`config.mk`:
```
export PLATFORM = asap7
export DESIGN_NAME = apb_strobe_fifo_flat
export DESIGN_NICKNAME = d
export VERILOG_FILES = /design/src/rtl/apb_strobe_fifo_if.sv /design/src/rtl/apb_strobe_fifo.sv /design/src/flat_wrapper.sv
export SDC_FILE = /design/constraint.sdc
export NUM_CORES = 1
export LEC_CHECK = 0
export ABC_AREA = 0
export BUFFER_PORTS_ARGS = -buffer_cell BUFx3_ASAP7_75t_R
export CAP_MARGIN = 5
export CORE_MARGIN = 1
export CORE_UTILIZATION = 55
export CORNER = BC
export DETAILED_ROUTE_END_ITERATION = 6
export PLACE_DENSITY = 0.74
export SETUP_SLACK_MARGIN = 15.0
export SYNTH_ARGS = -nofsm -noshare
export SYNTH_HDL_FRONTEND = slang
export SYNTH_SLANG_ARGS = --single-unit
```
`constraint.sdc`:
```
# times in ps, capacitances in fF
create_clock -name clock_clk -period 490 [get_ports clock_clk]
set_input_delay 24.5 -clock clock_clk [delete_from_list [all_inputs] [get_ports clock_clk]]
set_output_delay 24.5 -clock clock_clk [all_outputs]
set_load 0.5 [all_outputs]
```
`src/rtl/apb_strobe_fifo_if.sv`:
```
// Bus bundle between the APB IO block, the strobe FIFO and the DSP core.
// The slave side is the FIFO; the master side drives writes and the consumer ready.
interface apb_strobe_fifo_if #(
    parameter int WIDTH = 32
);
    logic [WIDTH-1:0] wr_data;
    logic             wr_strobe;
    logic             status_clear;
    logic [31:0]      status;
    logic [WIDTH-1:0] out_data;
    logic             out_valid;
    logic             out_ready;

    modport master (
        output wr_data, wr_strobe, status_clear, out_ready,
        input  status, out_data, out_valid
    );

    modport slave (
        input  wr_data, wr_strobe, status_clear, out_ready,
        output status, out_data, out_valid
    );
endinterface

```
`src/rtl/apb_strobe_fifo.sv`:
```
// Edge-triggered write FIFO between an APB IO strobe and a streaming consumer.
// First-word-fall-through with a registered head word and a registered status word.
module apb_strobe_fifo #(
    parameter int WIDTH = 32,
    parameter int DEPTH = 16
) (
    input  logic               clock_clk,
    input  logic               reset,
    apb_strobe_fifo_if.slave   bus
);
    localparam int AW = $clog2(DEPTH);
    localparam int LW = AW + 1;
    localparam logic [LW-1:0] FULL_LEVEL = LW'(DEPTH);

    logic [WIDTH-1:0] mem [DEPTH];

    logic             strobe_d_reg;
    logic [AW-1:0]    wr_ptr_reg, wr_ptr_next;
    logic [AW-1:0]    rd_ptr_reg, rd_ptr_next;
    logic [LW-1:0]    level_reg, level_next;
    logic             ovf_reg, ovf_next;
    logic             out_valid_reg, out_valid_next;
    logic [WIDTH-1:0] out_data_reg, out_data_next;
    logic [31:0]      status_reg, status_next;

    logic push_req, pop, full, push_acc, ovf_event;

    always_comb begin
        push_req  = bus.wr_strobe & ~strobe_d_reg;
        pop       = out_valid_reg & bus.out_ready;
        full      = (level_reg == FULL_LEVEL);
        // A pop in the same cycle frees the slot, so a full FIFO still accepts.
        push_acc  = push_req & (~full | pop);
        ovf_event = push_req & full & ~pop;

        wr_ptr_next = push_acc ? wr_ptr_reg + AW'(1) : wr_ptr_reg;
        rd_ptr_next = pop      ? rd_ptr_reg + AW'(1) : rd_ptr_reg;

        level_next = level_reg;
        if (push_acc && !pop)
            level_next = level_reg + LW'(1);
        else if (pop && !push_acc)
            level_next = level_reg - LW'(1);

        ovf_next       = ovf_event | (ovf_reg & ~bus.status_clear);
        out_valid_next = (level_next != '0);

        // The only word not yet in memory is the one written this cycle; it is
        // the new head exactly when it ends up alone in the FIFO.
        if (push_acc && level_next == LW'(1))
            out_data_next = bus.wr_data;
        else if (level_next != '0)
            out_data_next = mem[rd_ptr_next];
        else
            out_data_next = out_data_reg;

        status_next = {ovf_next, (level_next == '0), (level_next == FULL_LEVEL),
                       20'd0, 9'(level_next)};
    end

    always_ff @(posedge clock_clk) begin
        if (push_acc)
            mem[wr_ptr_reg] <= bus.wr_data;
    end

    always_ff @(posedge clock_clk or posedge reset) begin
        if (reset) begin
            // Strobe history starts high so a strobe held across reset is not a write.
            strobe_d_reg  <= 1'b1;
            wr_ptr_reg    <= '0;
            rd_ptr_reg    <= '0;
            level_reg     <= '0;
            ovf_reg       <= 1'b0;
            out_valid_reg <= 1'b0;
            out_data_reg  <= '0;
            status_reg    <= 32'h4000_0000;
        end else begin
            strobe_d_reg  <= bus.wr_strobe;
            wr_ptr_reg    <= wr_ptr_next;
            rd_ptr_reg    <= rd_ptr_next;
            level_reg     <= level_next;
            ovf_reg       <= ovf_next;
            out_valid_reg <= out_valid_next;
            out_data_reg  <= out_data_next;
            status_reg    <= status_next;
        end
    end

    assign bus.out_valid = out_valid_reg;
    assign bus.out_data  = out_data_reg;
    assign bus.status    = status_reg;
endmodule
```
`src/flat_wrapper.sv`:
```
// flat-port wrapper written by rule: the top's interface ports become plain ports
module apb_strobe_fifo_flat 
#(
    parameter int WIDTH = 32,
    parameter int DEPTH = 16
)
  (clock_clk, reset, bus_wr_data, bus_wr_strobe, bus_status_clear, bus_out_ready, bus_status, bus_out_data, bus_out_valid);
  apb_strobe_fifo_if #(.WIDTH(WIDTH)) bus_i ();
  input  logic clock_clk;
  input  logic reset;
  input wire logic [$bits(bus_i.wr_data)-1:0] bus_wr_data;
  input wire logic [$bits(bus_i.wr_strobe)-1:0] bus_wr_strobe;
  input wire logic [$bits(bus_i.status_clear)-1:0] bus_status_clear;
  input wire logic [$bits(bus_i.out_ready)-1:0] bus_out_ready;
  output wire logic [$bits(bus_i.status)-1:0] bus_status;
  output wire logic [$bits(bus_i.out_data)-1:0] bus_out_data;
  output wire logic [$bits(bus_i.out_valid)-1:0] bus_out_valid;
  assign bus_i.wr_data = bus_wr_data;
  assign bus_i.wr_strobe = bus_wr_strobe;
  assign bus_i.status_clear = bus_status_clear;
  assign bus_i.out_ready = bus_out_ready;
  assign bus_status = bus_i.status;
  assign bus_out_data = bus_i.out_data;
  assign bus_out_valid = bus_i.out_valid;
  apb_strobe_fifo #(.WIDTH(WIDTH), .DEPTH(DEPTH)) u_core (.clock_clk(clock_clk), .reset(reset), .bus(bus_i));
endmodule
```
; Word-level counts from Yosys, hierarchy flattened
; Memory sizes are Yosys's and may differ from the RTL's.
; Index checks and enable logic that the tools add are counted.
[op_classes]
addsub = 4
n_eq_ne = 3
mux = 7
bitwise = 12
reduce_logical = 8
[op_table]
columns = op, count
row1 = $mux 32, 2
row2 = $eq 5x5->1 const B, 2
row3 = $mux 5, 2
row4 = $add 4x1->4 const B, 2
row5 = $and 1x1->1, 6
row6 = $add 5x1->5 const B, 1
row7 = $eq 5x1->1 const B, 1
row8 = $logic_not 5->1, 1
row9 = $reduce_bool 5->1, 1
row10 = $sub 5x1->5 const B, 1
row11 = $mux 4, 1
row12 = $not 1->1, 4
row13 = $logic_and 1x1->1, 3
row14 = $logic_not 1->1, 2
row15 = $mux 1, 2
row16 = $or 1x1->1, 2
row17 = $reduce_bool 2->1, 1
[word_totals]
register_bits = 56
ram_bits = 512
in_bits = 37
out_inout_bits = 65
n_memories = 1
[memory_table]
columns = memory, words, width, read_ports, rd_clocked_by_memory_dff, write_ports, line_no
row1 = u_core.mem, 16, 32, 1, 0, 1, apb_strobe_fifo.sv:15  ; logic [WIDTH-1:0] mem [DEPTH];

; Depth between registers and ports, before layout
; Gate-level depths: netlist of the first run.
[depth]
word_depth = 11
mapped_depth = 11
depth_no_buf = 8

; Worst setup path after synthesis of the first run
; OpenSTA, ideal clock, no wires.
[synth_path]
kind = register to register
start = register u_core.level_reg[0]
end = register u_core.out_data_reg[1], in the netlist u_core.bus.out_data[1]
arrival_time_ps = 233.8
setup_slack_ps = 241.6
path_stages_with_launch = 12
n_path_buf = 3
synth_period_minus_slack_ps = 248.4
path_cell_list = DFFASRHQNx1 BUFx6f NOR2x1 OA211x2 AO32x1 XNOR2x1 AND2x4 BUFx12f INVx8 BUFx6f OA22x2 OA21x2
[synth_via]
elab_chain_cells = 11
elab_cells_between_ends = 16
cone_classes = 2 x add/sub / 2 x eq/ne / 3 x mux / 3 x bitwise / 6 x reduce/logical
[synth_lines]
columns = item, line_no
row1 = "start, declared", apb_strobe_fifo.sv:20  ; logic [LW-1:0] level_reg, level_next;
row2 = "start signal, assigned", apb_strobe_fifo.sv:81  ; level_reg <= level_next;
row3 = $eq 5x5->1, apb_strobe_fifo.sv:31  ; full = (level_reg == FULL_LEVEL);
row4 = $not 1->1, apb_strobe_fifo.sv:33  ; push_acc = push_req & (~full | pop);
row5 = $or 1x1->1, apb_strobe_fifo.sv:33
row6 = $and 1x1->1, apb_strobe_fifo.sv:33
row7 = $logic_not 1->1, apb_strobe_fifo.sv:42  ; else if (pop && !push_acc)
row8 = $logic_and 1x1->1, apb_strobe_fifo.sv:42
row9 = $mux 5, apb_strobe_fifo.sv:42
row10 = $mux 5, apb_strobe_fifo.sv:40  ; if (push_acc && !pop)
row11 = $eq 5x1->1, apb_strobe_fifo.sv:50  ; if (push_acc && level_next == LW'(1))
row12 = $logic_and 1x1->1, apb_strobe_fifo.sv:50
row13 = $mux 32 or $reduce_bool 2->1 (tied branches), -
row14 = "end signal, assigned", apb_strobe_fifo.sv:84  ; out_data_reg <= out_data_next;
row15 = "end, declared", apb_strobe_fifo.sv:23  ; logic [WIDTH-1:0] out_data_reg, out_data_next;
; Parallel ways exist; a longest one is shown, timed or not.
; A chain may end at the register's enable or synchronous reset.

; Final worst setup path of the first run
[layout_path]
start = register u_core.out_valid_reg, in the netlist u_core.bus.out_valid
end = register u_core.out_data_reg[31], in the netlist u_core.bus.out_data[31]
[layout_via]
elab_chain_cells = 10
elab_cells_between_ends = 17
cone_classes = 1 x eq/ne / 5 x mux / 3 x bitwise / 7 x reduce/logical / 1 x memory
[layout_lines]
columns = item, line_no
row1 = "start, declared", apb_strobe_fifo.sv:22  ; logic out_valid_reg, out_valid_next;
row2 = "start signal, assigned", apb_strobe_fifo.sv:83  ; out_valid_reg <= out_valid_next;
row3 = $and 1x1->1 *, apb_strobe_fifo.sv:30  ; pop = out_valid_reg & bus.out_ready;
row4 = $or 1x1->1, apb_strobe_fifo.sv:33
row5 = $and 1x1->1, apb_strobe_fifo.sv:33
row6 = $logic_not 1->1, apb_strobe_fifo.sv:42
row7 = $logic_and 1x1->1, apb_strobe_fifo.sv:42
row8 = $mux 5, apb_strobe_fifo.sv:42
row9 = $mux 5, apb_strobe_fifo.sv:40
row10 = $eq 5x1->1, apb_strobe_fifo.sv:50
row11 = $logic_and 1x1->1, apb_strobe_fifo.sv:50
row12 = $mux 32 or $reduce_bool 2->1 (tied branches), -
; Every way passes the cells marked *; elsewhere a longest branch is shown, timed or not. The select of a mux whose other input is x is not followed.

==> results of run 1 <==
critical path, delay by kind of cell (launching register included):
| kind | cells | cell delay (ps) |
|---|---|---|
| simple gates | 4 | 149 |
| compound gates | 1 | 18 |
| flops | 1 | 64 |
| buf+inv | 1 | 98 |
| xor+xnor | 1 | 64 |
worst min path at each step:
stage	startpoint	end	slack (ps)	depth (start not counted)
2_1_floorplan	bus_wr_strobe	u_core.strobe_d_reg	15	0
3_3_place_gp	bus_wr_strobe	u_core.strobe_d_reg	26	1
3_5_place_dp	bus_wr_strobe	u_core.strobe_d_reg	26	1
4_1_cts	bus_wr_data[22]	u_core.mem[5][22]	0.02	4
5_1_grt	bus_wr_data[8]	u_core.mem[8][8]	0.2	4
6_report	reset	u_core.bus.out_data[4]	2	6
metrics by stage:
stage / setup WS, ps / power (W) / instances
2_1_floorplan: 242 / 0.00825 / 3048
3_5_place_dp: 69.2 / 0.00878 / 3102
5_1_grt: 47.8 / 0.0105 / 3270
3_3_place_gp: 64.9 / 0.00870 / 3102
6_report: 52.5 / 0.0102 / 3270
4_1_cts: 67.0 / 0.0102 / 3268
routing by layer:
metal | track usage (%) | part of all wire, %
M2 | 30.8 | 37
M3 | 26.8 | 49
M4 | 2.86 | 13
M5 | 1.50 | 1.5
M6 | 0 | 0
M7 | 0 | 0
cells in the final DEF, fill, tap and decap left out, drive strengths merged:
| cell type | n |
|---|---|
| AO221 | 33 |
| DFFHQN | 512 |
| AND4 | 7 |
| NAND2 | 17 |
| AND3 | 11 |
| DFFASRHQN | 50 |
| NAND3 | 1 |
| AO32 | 5 |
| OA211 | 137 |
| AND5 | 5 |
| AND2 | 203 |
| OR4 | 2 |
| OA21 | 61 |
| CKINVDC | 1 |
| OA22 | 211 |
| OR2 | 41 |
| XNOR2 | 10 |
| AO211 | 1 |
| TIELO | 24 |
| OR3 | 3 |
| INV | 66 |
| TIEHI | 50 |
| NOR2 | 517 |
| AO21 | 745 |
| OAI21 | 31 |
| BUF | 278 |
power breakdown:
part	switching, W	internal [W]
Sequential	0.000719	0.00331
Clock	0.000630	0.000744
Combinational	0.00199	0.00280
Total	0.00334	0.00685
kinds of logic after synthesis:
family	share of synthesized area, %
buffers and inverters	6.84
flip-flops	42.5
AO/OA/AOI/OAI	32.2
AND/OR/NAND/NOR	18.0
XOR/XNOR	0.413
other	0.0221
cell type report:
type / count / area share [%]
repair buffers: 233 / 4.75
tie cells: 74 / 0.778
inverters: 59 / 0.680
well taps: 248 / 1.74
clock buffers: 45 / 3.02
multi-input cells: 2041 / 48.4
clock inverters: 8 / 0.249
flip-flops and latches: 562 / 40.4
timing repair:
item,4_1_cts,5_1_grt
gates resized for setup,0,0
hold endpoints to repair,599,4
hold buffers,113,2
==> flow_metrics.py, run 1 <==
metrics = {
    "status": {
        "status": "completed",
    },
    "cells_and_area": {
        "fin_util_pct": 58.1,
        "layout-drive-gt1-share_pct": 32.3,
        "largest_reg_flops": 512,
        "antenna-diode-count": 0,
        "n_fill_cell": 3490,
        "multi_input_area_um2": 201,
        "nNetsFinal": 3037,
        "area_growth_pct": 5.20,
        "fin_area_um2": 416,
        "seqCellArea_um2": 168,
    },
    "sta": {
        "hold_viol": 0,
        "maxSlewViolCount": 0,
        "post-route-period-util_pct": 89.3,
        "finalSetupTns_ps": 0,
        "finClkSkew_ps": 11.1,
        "fin_hold_ws_ps": 2.46,
        "slew_headroom_pct": 10.4,
        "worst_pin_slew_ps": 287,
        "rsz0062_at_grt": "false",
        "fmax_mhz": 2290,
        "setup_viol": 0,
        "min_period_ps": 437,
    },
    "critical_path": {
        "criticalPathCategory": "reg -> reg",
        "crit_fanout": 33,
        "end_kind": "flip-flop",
        "critPathRequiredTime_ps": 551,
        "slowest_stage": "INVx2",
        "arrival_ps": 499,
        "crit_path_start_kind": "flip-flop",
        "startpoint": "u_core.bus.out_valid",
        "crit_end": "u_core.bus.out_data[31]",
        "crit_chain": "OR4x2 -> OR2x2 -> XNOR2x2 -> INVx2 -> OR3x1 -> NAND2x1 -> AO221x1",
        "reg2reg_depth": 7,
        "reg2reg_slack_ps": 53,
        "worstReg2RegEnd": "u_core.bus.out_data[31]",
        "cpPeakStageDelay_ps": 98,
        "rr_startpoint": "u_core.bus.out_valid",
    },
    "yosys": {
        "yosysSeqAreaShare_pct": 42.5,
        "avgSynthCellArea_um2": 0.133,
        "yosys.area.top_type": "DFFHQNx1",
        "synth.distinct_cells": 36,
        "yosysWarnings": 1,
        "yosys.area.top_type_share_pct": 37.7,
        "yosysMostFrequentCell": "AO21x1",
        "synth.area.top_cells": "DFFHQNx1 (38%), AO21x1 (16%), NOR2x1 (11%)",
        "synth_ff_type": "DFFHQNx1",
        "syn_inst": 2976,
        "synth_common_cells": "AO21x1 (745), NOR2x1 (517), DFFHQNx1 (512)",
        "netlist_area_um2": 396,
        "synthArstFlopShare_pct": 8.90,
        "ys_ff_latch": 562,
    },
    "route": {
        "firstDrtPassIters": 5,
        "viasPerCell": 8.46,
        "wl_m2_mm": 3.35,
        "drt_iter0_drc": 647,
        "vias": 27700,
        "drc": 0,
        "drtAntennaViolNets": 0,
        "wl_mm": 9.16,
        "m3_wirelength_mm": 4.49,
        "wl_m4_mm": 1.19,
        "wl_per_cell_um": 2.80,
    },
    "floorplanning": {
        "coreArea_um2": 716,
        "start_util_pct": 55.3,
        "die_h_um": 28.8,
        "rows": 99,
        "pin_count": 102,
        "die_w_um": 28.8,
        "dieArea_um2": 831,
    },
    "clock_tree": {
        "cts_tree": "done",
        "clock-sinks": 562,
        "post-cts-setup-buffers": 0,
        "h-tree-depth": 1,
        "cts_buffer_depth": 3,
        "clk_latency_ps": 80,
        "cts-root-buf": "BUFx8",
        "cts_inserted_buffers": 29,
        "clkTransAtPathRegs_ps": 18,
    },
    "global_routing": {
        "grtUsageTotal_pct": 12.8,
        "grt_pass1_wl_mm": 13.7,
        "grt_pass1_vias": 24800,
        "grt.overflow.total": 0,
        "grt_max_degree": 163,
    },
    "worst_hold_path": {
        "hp-class": "in -> async",
    },
    "placement": {
        "dp_hpwl_mm": 5.18,
        "gp_congestion": 0.571,
        "placed_cell_area_um2": 394,
        "io_buffers": 77,
    },
    "power_and_ir_drop": {
        "pwr_density_cell_nw_per_um2": 24500,
        "power_leakage_nw": 248,
        "peakVddDrop_mv": 12.2,
    },
    "run": {
        "drv_cap": 0,
    },
}
(Power assumes the default switching activity.)
==> inputs of run 2 (changes only) <==
- HOLD_SLACK_MARGIN: unset -> 8.0
- PLACE_DENSITY: 0.74 -> 0.77
- clock period: 490 -> 390 ps (I/O delays scaled with it)
==> run 2 against run 1 <==
  * Largest power group unchanged
  * Clock skew decreased by 0.27 ps
  * Critical path type unchanged
  * Routed wire length increased by 2.2%
  * Global-route usage increased by 0.32 points
  * First-iteration DRC count increased by 17%
  * Sequential share of layout area decreased by 0.48 points
  * Cell count increased by 2.1%
  * Critical path depth increased by 1
  * Critical endpoint is now u_core.bus.out_data[0]
==> flow_metrics.py, run 2 (synthesized netlist as in run 1, its figures left out) <==
metrics = {
    "critical_path": {
        "critPathRequiredTime_ps": 448,
        "end_kind": "flip-flop",
        "criticalPathCategory": "reg -> reg",
        "crit_path_start_kind": "flip-flop",
        "arrival_ps": 391,
        "reg2reg_slack_ps": 56,
        "crit_fanout": 31,
    },
    "placement": {
        "gp_congestion": 0.570,
        "place_inst": 3122,
        "io_buffers": 77,
        "placed_cell_area_um2": 397,
        "dp_hpwl_mm": 5.43,
    },
    "cells_and_area": {
        "area_growth_pct": 6.48,
        "fin_area_um2": 421,
        "fin_cells": 3338,
        "nNetsFinal": 3106,
        "layout_common_cells": "AO21x1 (744), NOR2x1 (517), DFFHQNx1 (512)",
        "antenna-diode-count": 0,
        "layout-drive-gt1-share_pct": 33.8,
        "final_common_cell": "AO21x1",
        "largest_reg_flops": 512,
    },
    "power_and_ir_drop": {
        "power_w": 0.0128,
        "power_leakage_nw": 251,
        "pwr_density_cell_nw_per_um2": 30300,
        "peakVddDrop_mv": 20.8,
    },
    "floorplanning": {
        "pin_count": 102,
        "dieArea_um2": 831,
        "start_util_pct": 55.3,
        "rows": 99,
        "die_w_um": 28.8,
        "coreArea_um2": 716,
        "die_h_um": 28.8,
    },
    "sta": {
        "worst_pin_slew_ps": 201,
        "finalSetupTns_ps": 0,
        "fmax_mhz": 3000,
        "setup_viol": 0,
        "slew_headroom_pct": 37.2,
        "post-route-period-util_pct": 85.6,
        "fin_hold_ws_ps": 11.5,
        "rsz0062_at_grt": "false",
        "hold_viol": 0,
        "finClkSkew_ps": 10.8,
        "min_period_ps": 334,
        "maxSlewViolCount": 0,
    },
    "global_routing": {
        "m2_usage_pct": 31.6,
        "grt_pass1_vias": 25200,
        "m4_usage_pct": 2.62,
        "grt_pass1_wl_mm": 14.0,
        "busiest_layer": "M2",
        "grt_max_degree": 131,
        "grt.overflow.total": 0,
        "grtUsageTotal_pct": 13.1,
        "use_m3_pct": 27.7,
    },
    "route": {
        "drt_iter0_drc": 756,
        "firstDrtPassIters": 4,
        "drtAntennaViolNets": 0,
        "wl_mm": 9.36,
        "viasPerCell": 8.39,
        "vias": 28000,
        "drc": 0,
        "wl_per_cell_um": 2.80,
    },
    "clock_tree": {
        "cts_inserted_buffers": 28,
        "clkTransAtPathRegs_ps": 19,
        "cts_tree": "done",
        "clock-sinks": 562,
        "h-tree-depth": 1,
        "cts-root-buf": "BUFx8",
        "clk_latency_ps": 78,
        "cts_buffer_depth": 3,
        "post-cts-setup-buffers": 0,
    },
    "worst_hold_path": {
        "hp-class": "in -> reg",
    },
    "status": {
        "status": "completed",
    },
    "run": {
        "drv_cap": 0,
    },
}
[run 2: cell type report]
class	count	area, µm²
fillers	3420	295
multi-input cells	2041	201
flip-flops and latches	562	168
repair buffers	303	25.7
clock buffers	43	11.2
well taps	248	7.23
tie cells	74	3.24
inverters	59	2.83
clock inverters	8	1.50
[run 2: repair_timing]
item                                   CTS  global route
resized for setup                        0             0
endpoints found under the hold margin  572             0
hold buffers                           165             0
[run 2: report_power, final]
| group | switching, W | internal (W) |
|---|---|---|
| registers | 0.000911 | 0.00416 |
| logic | 0.00254 | 0.00355 |
| clock network | 0.000784 | 0.000825 |
[run 2: metrics by stage]
step | setup slack, ps | util (%)
floorplan | 142 | -
global placement | 78.4 | 55.4
detailed placement | 73.7 | 55.4
CTS | 65.7 | 58.8
global route | 52.1 | 58.8
finish | 56.2 | 58.8
[run 2: path summary, 6_finish.rpt]
| kind | start | depth (start not counted) | endpoint |
|---|---|---|---|
| min reg2reg | u_core.mem[1][13] | 2 | u_core.mem[1][13] |
| min | bus_wr_data[5] | 5 | u_core.mem[2][5] |
| max | u_core.bus.out_valid | 8 | u_core.bus.out_data[0] |
| max reg2reg | u_core.bus.out_valid | 8 | u_core.bus.out_data[0] |
| max in group asynchronous | reset | 8 | u_core.level_reg[2] |
| min in group asynchronous | reset | 7 | u_core.strobe_d_reg |
[run 2: per-layer routing]
| metal | vias to the layer above | wire length [µm] |
|---|---|---|
| M4 | 149 | 1290 |
| M5 | 6 | 138 |
| M7 | - | 2 |
| M2 | 15400 | 3280 |
| M6 | 2 | 12 |
| M3 | 2089 | 4630 |
| M1 | 10400 | - |
[run 2: critical path, cell delays in order, from the launching register on]
cell,delay (ps)
DFFASRHQNx1,65
INVx4,16
AND3x1,29
AO32x1,27
XNOR2x1,25
AND2x4,30
INVx8,16
NAND2x2,56
OA211x2,36
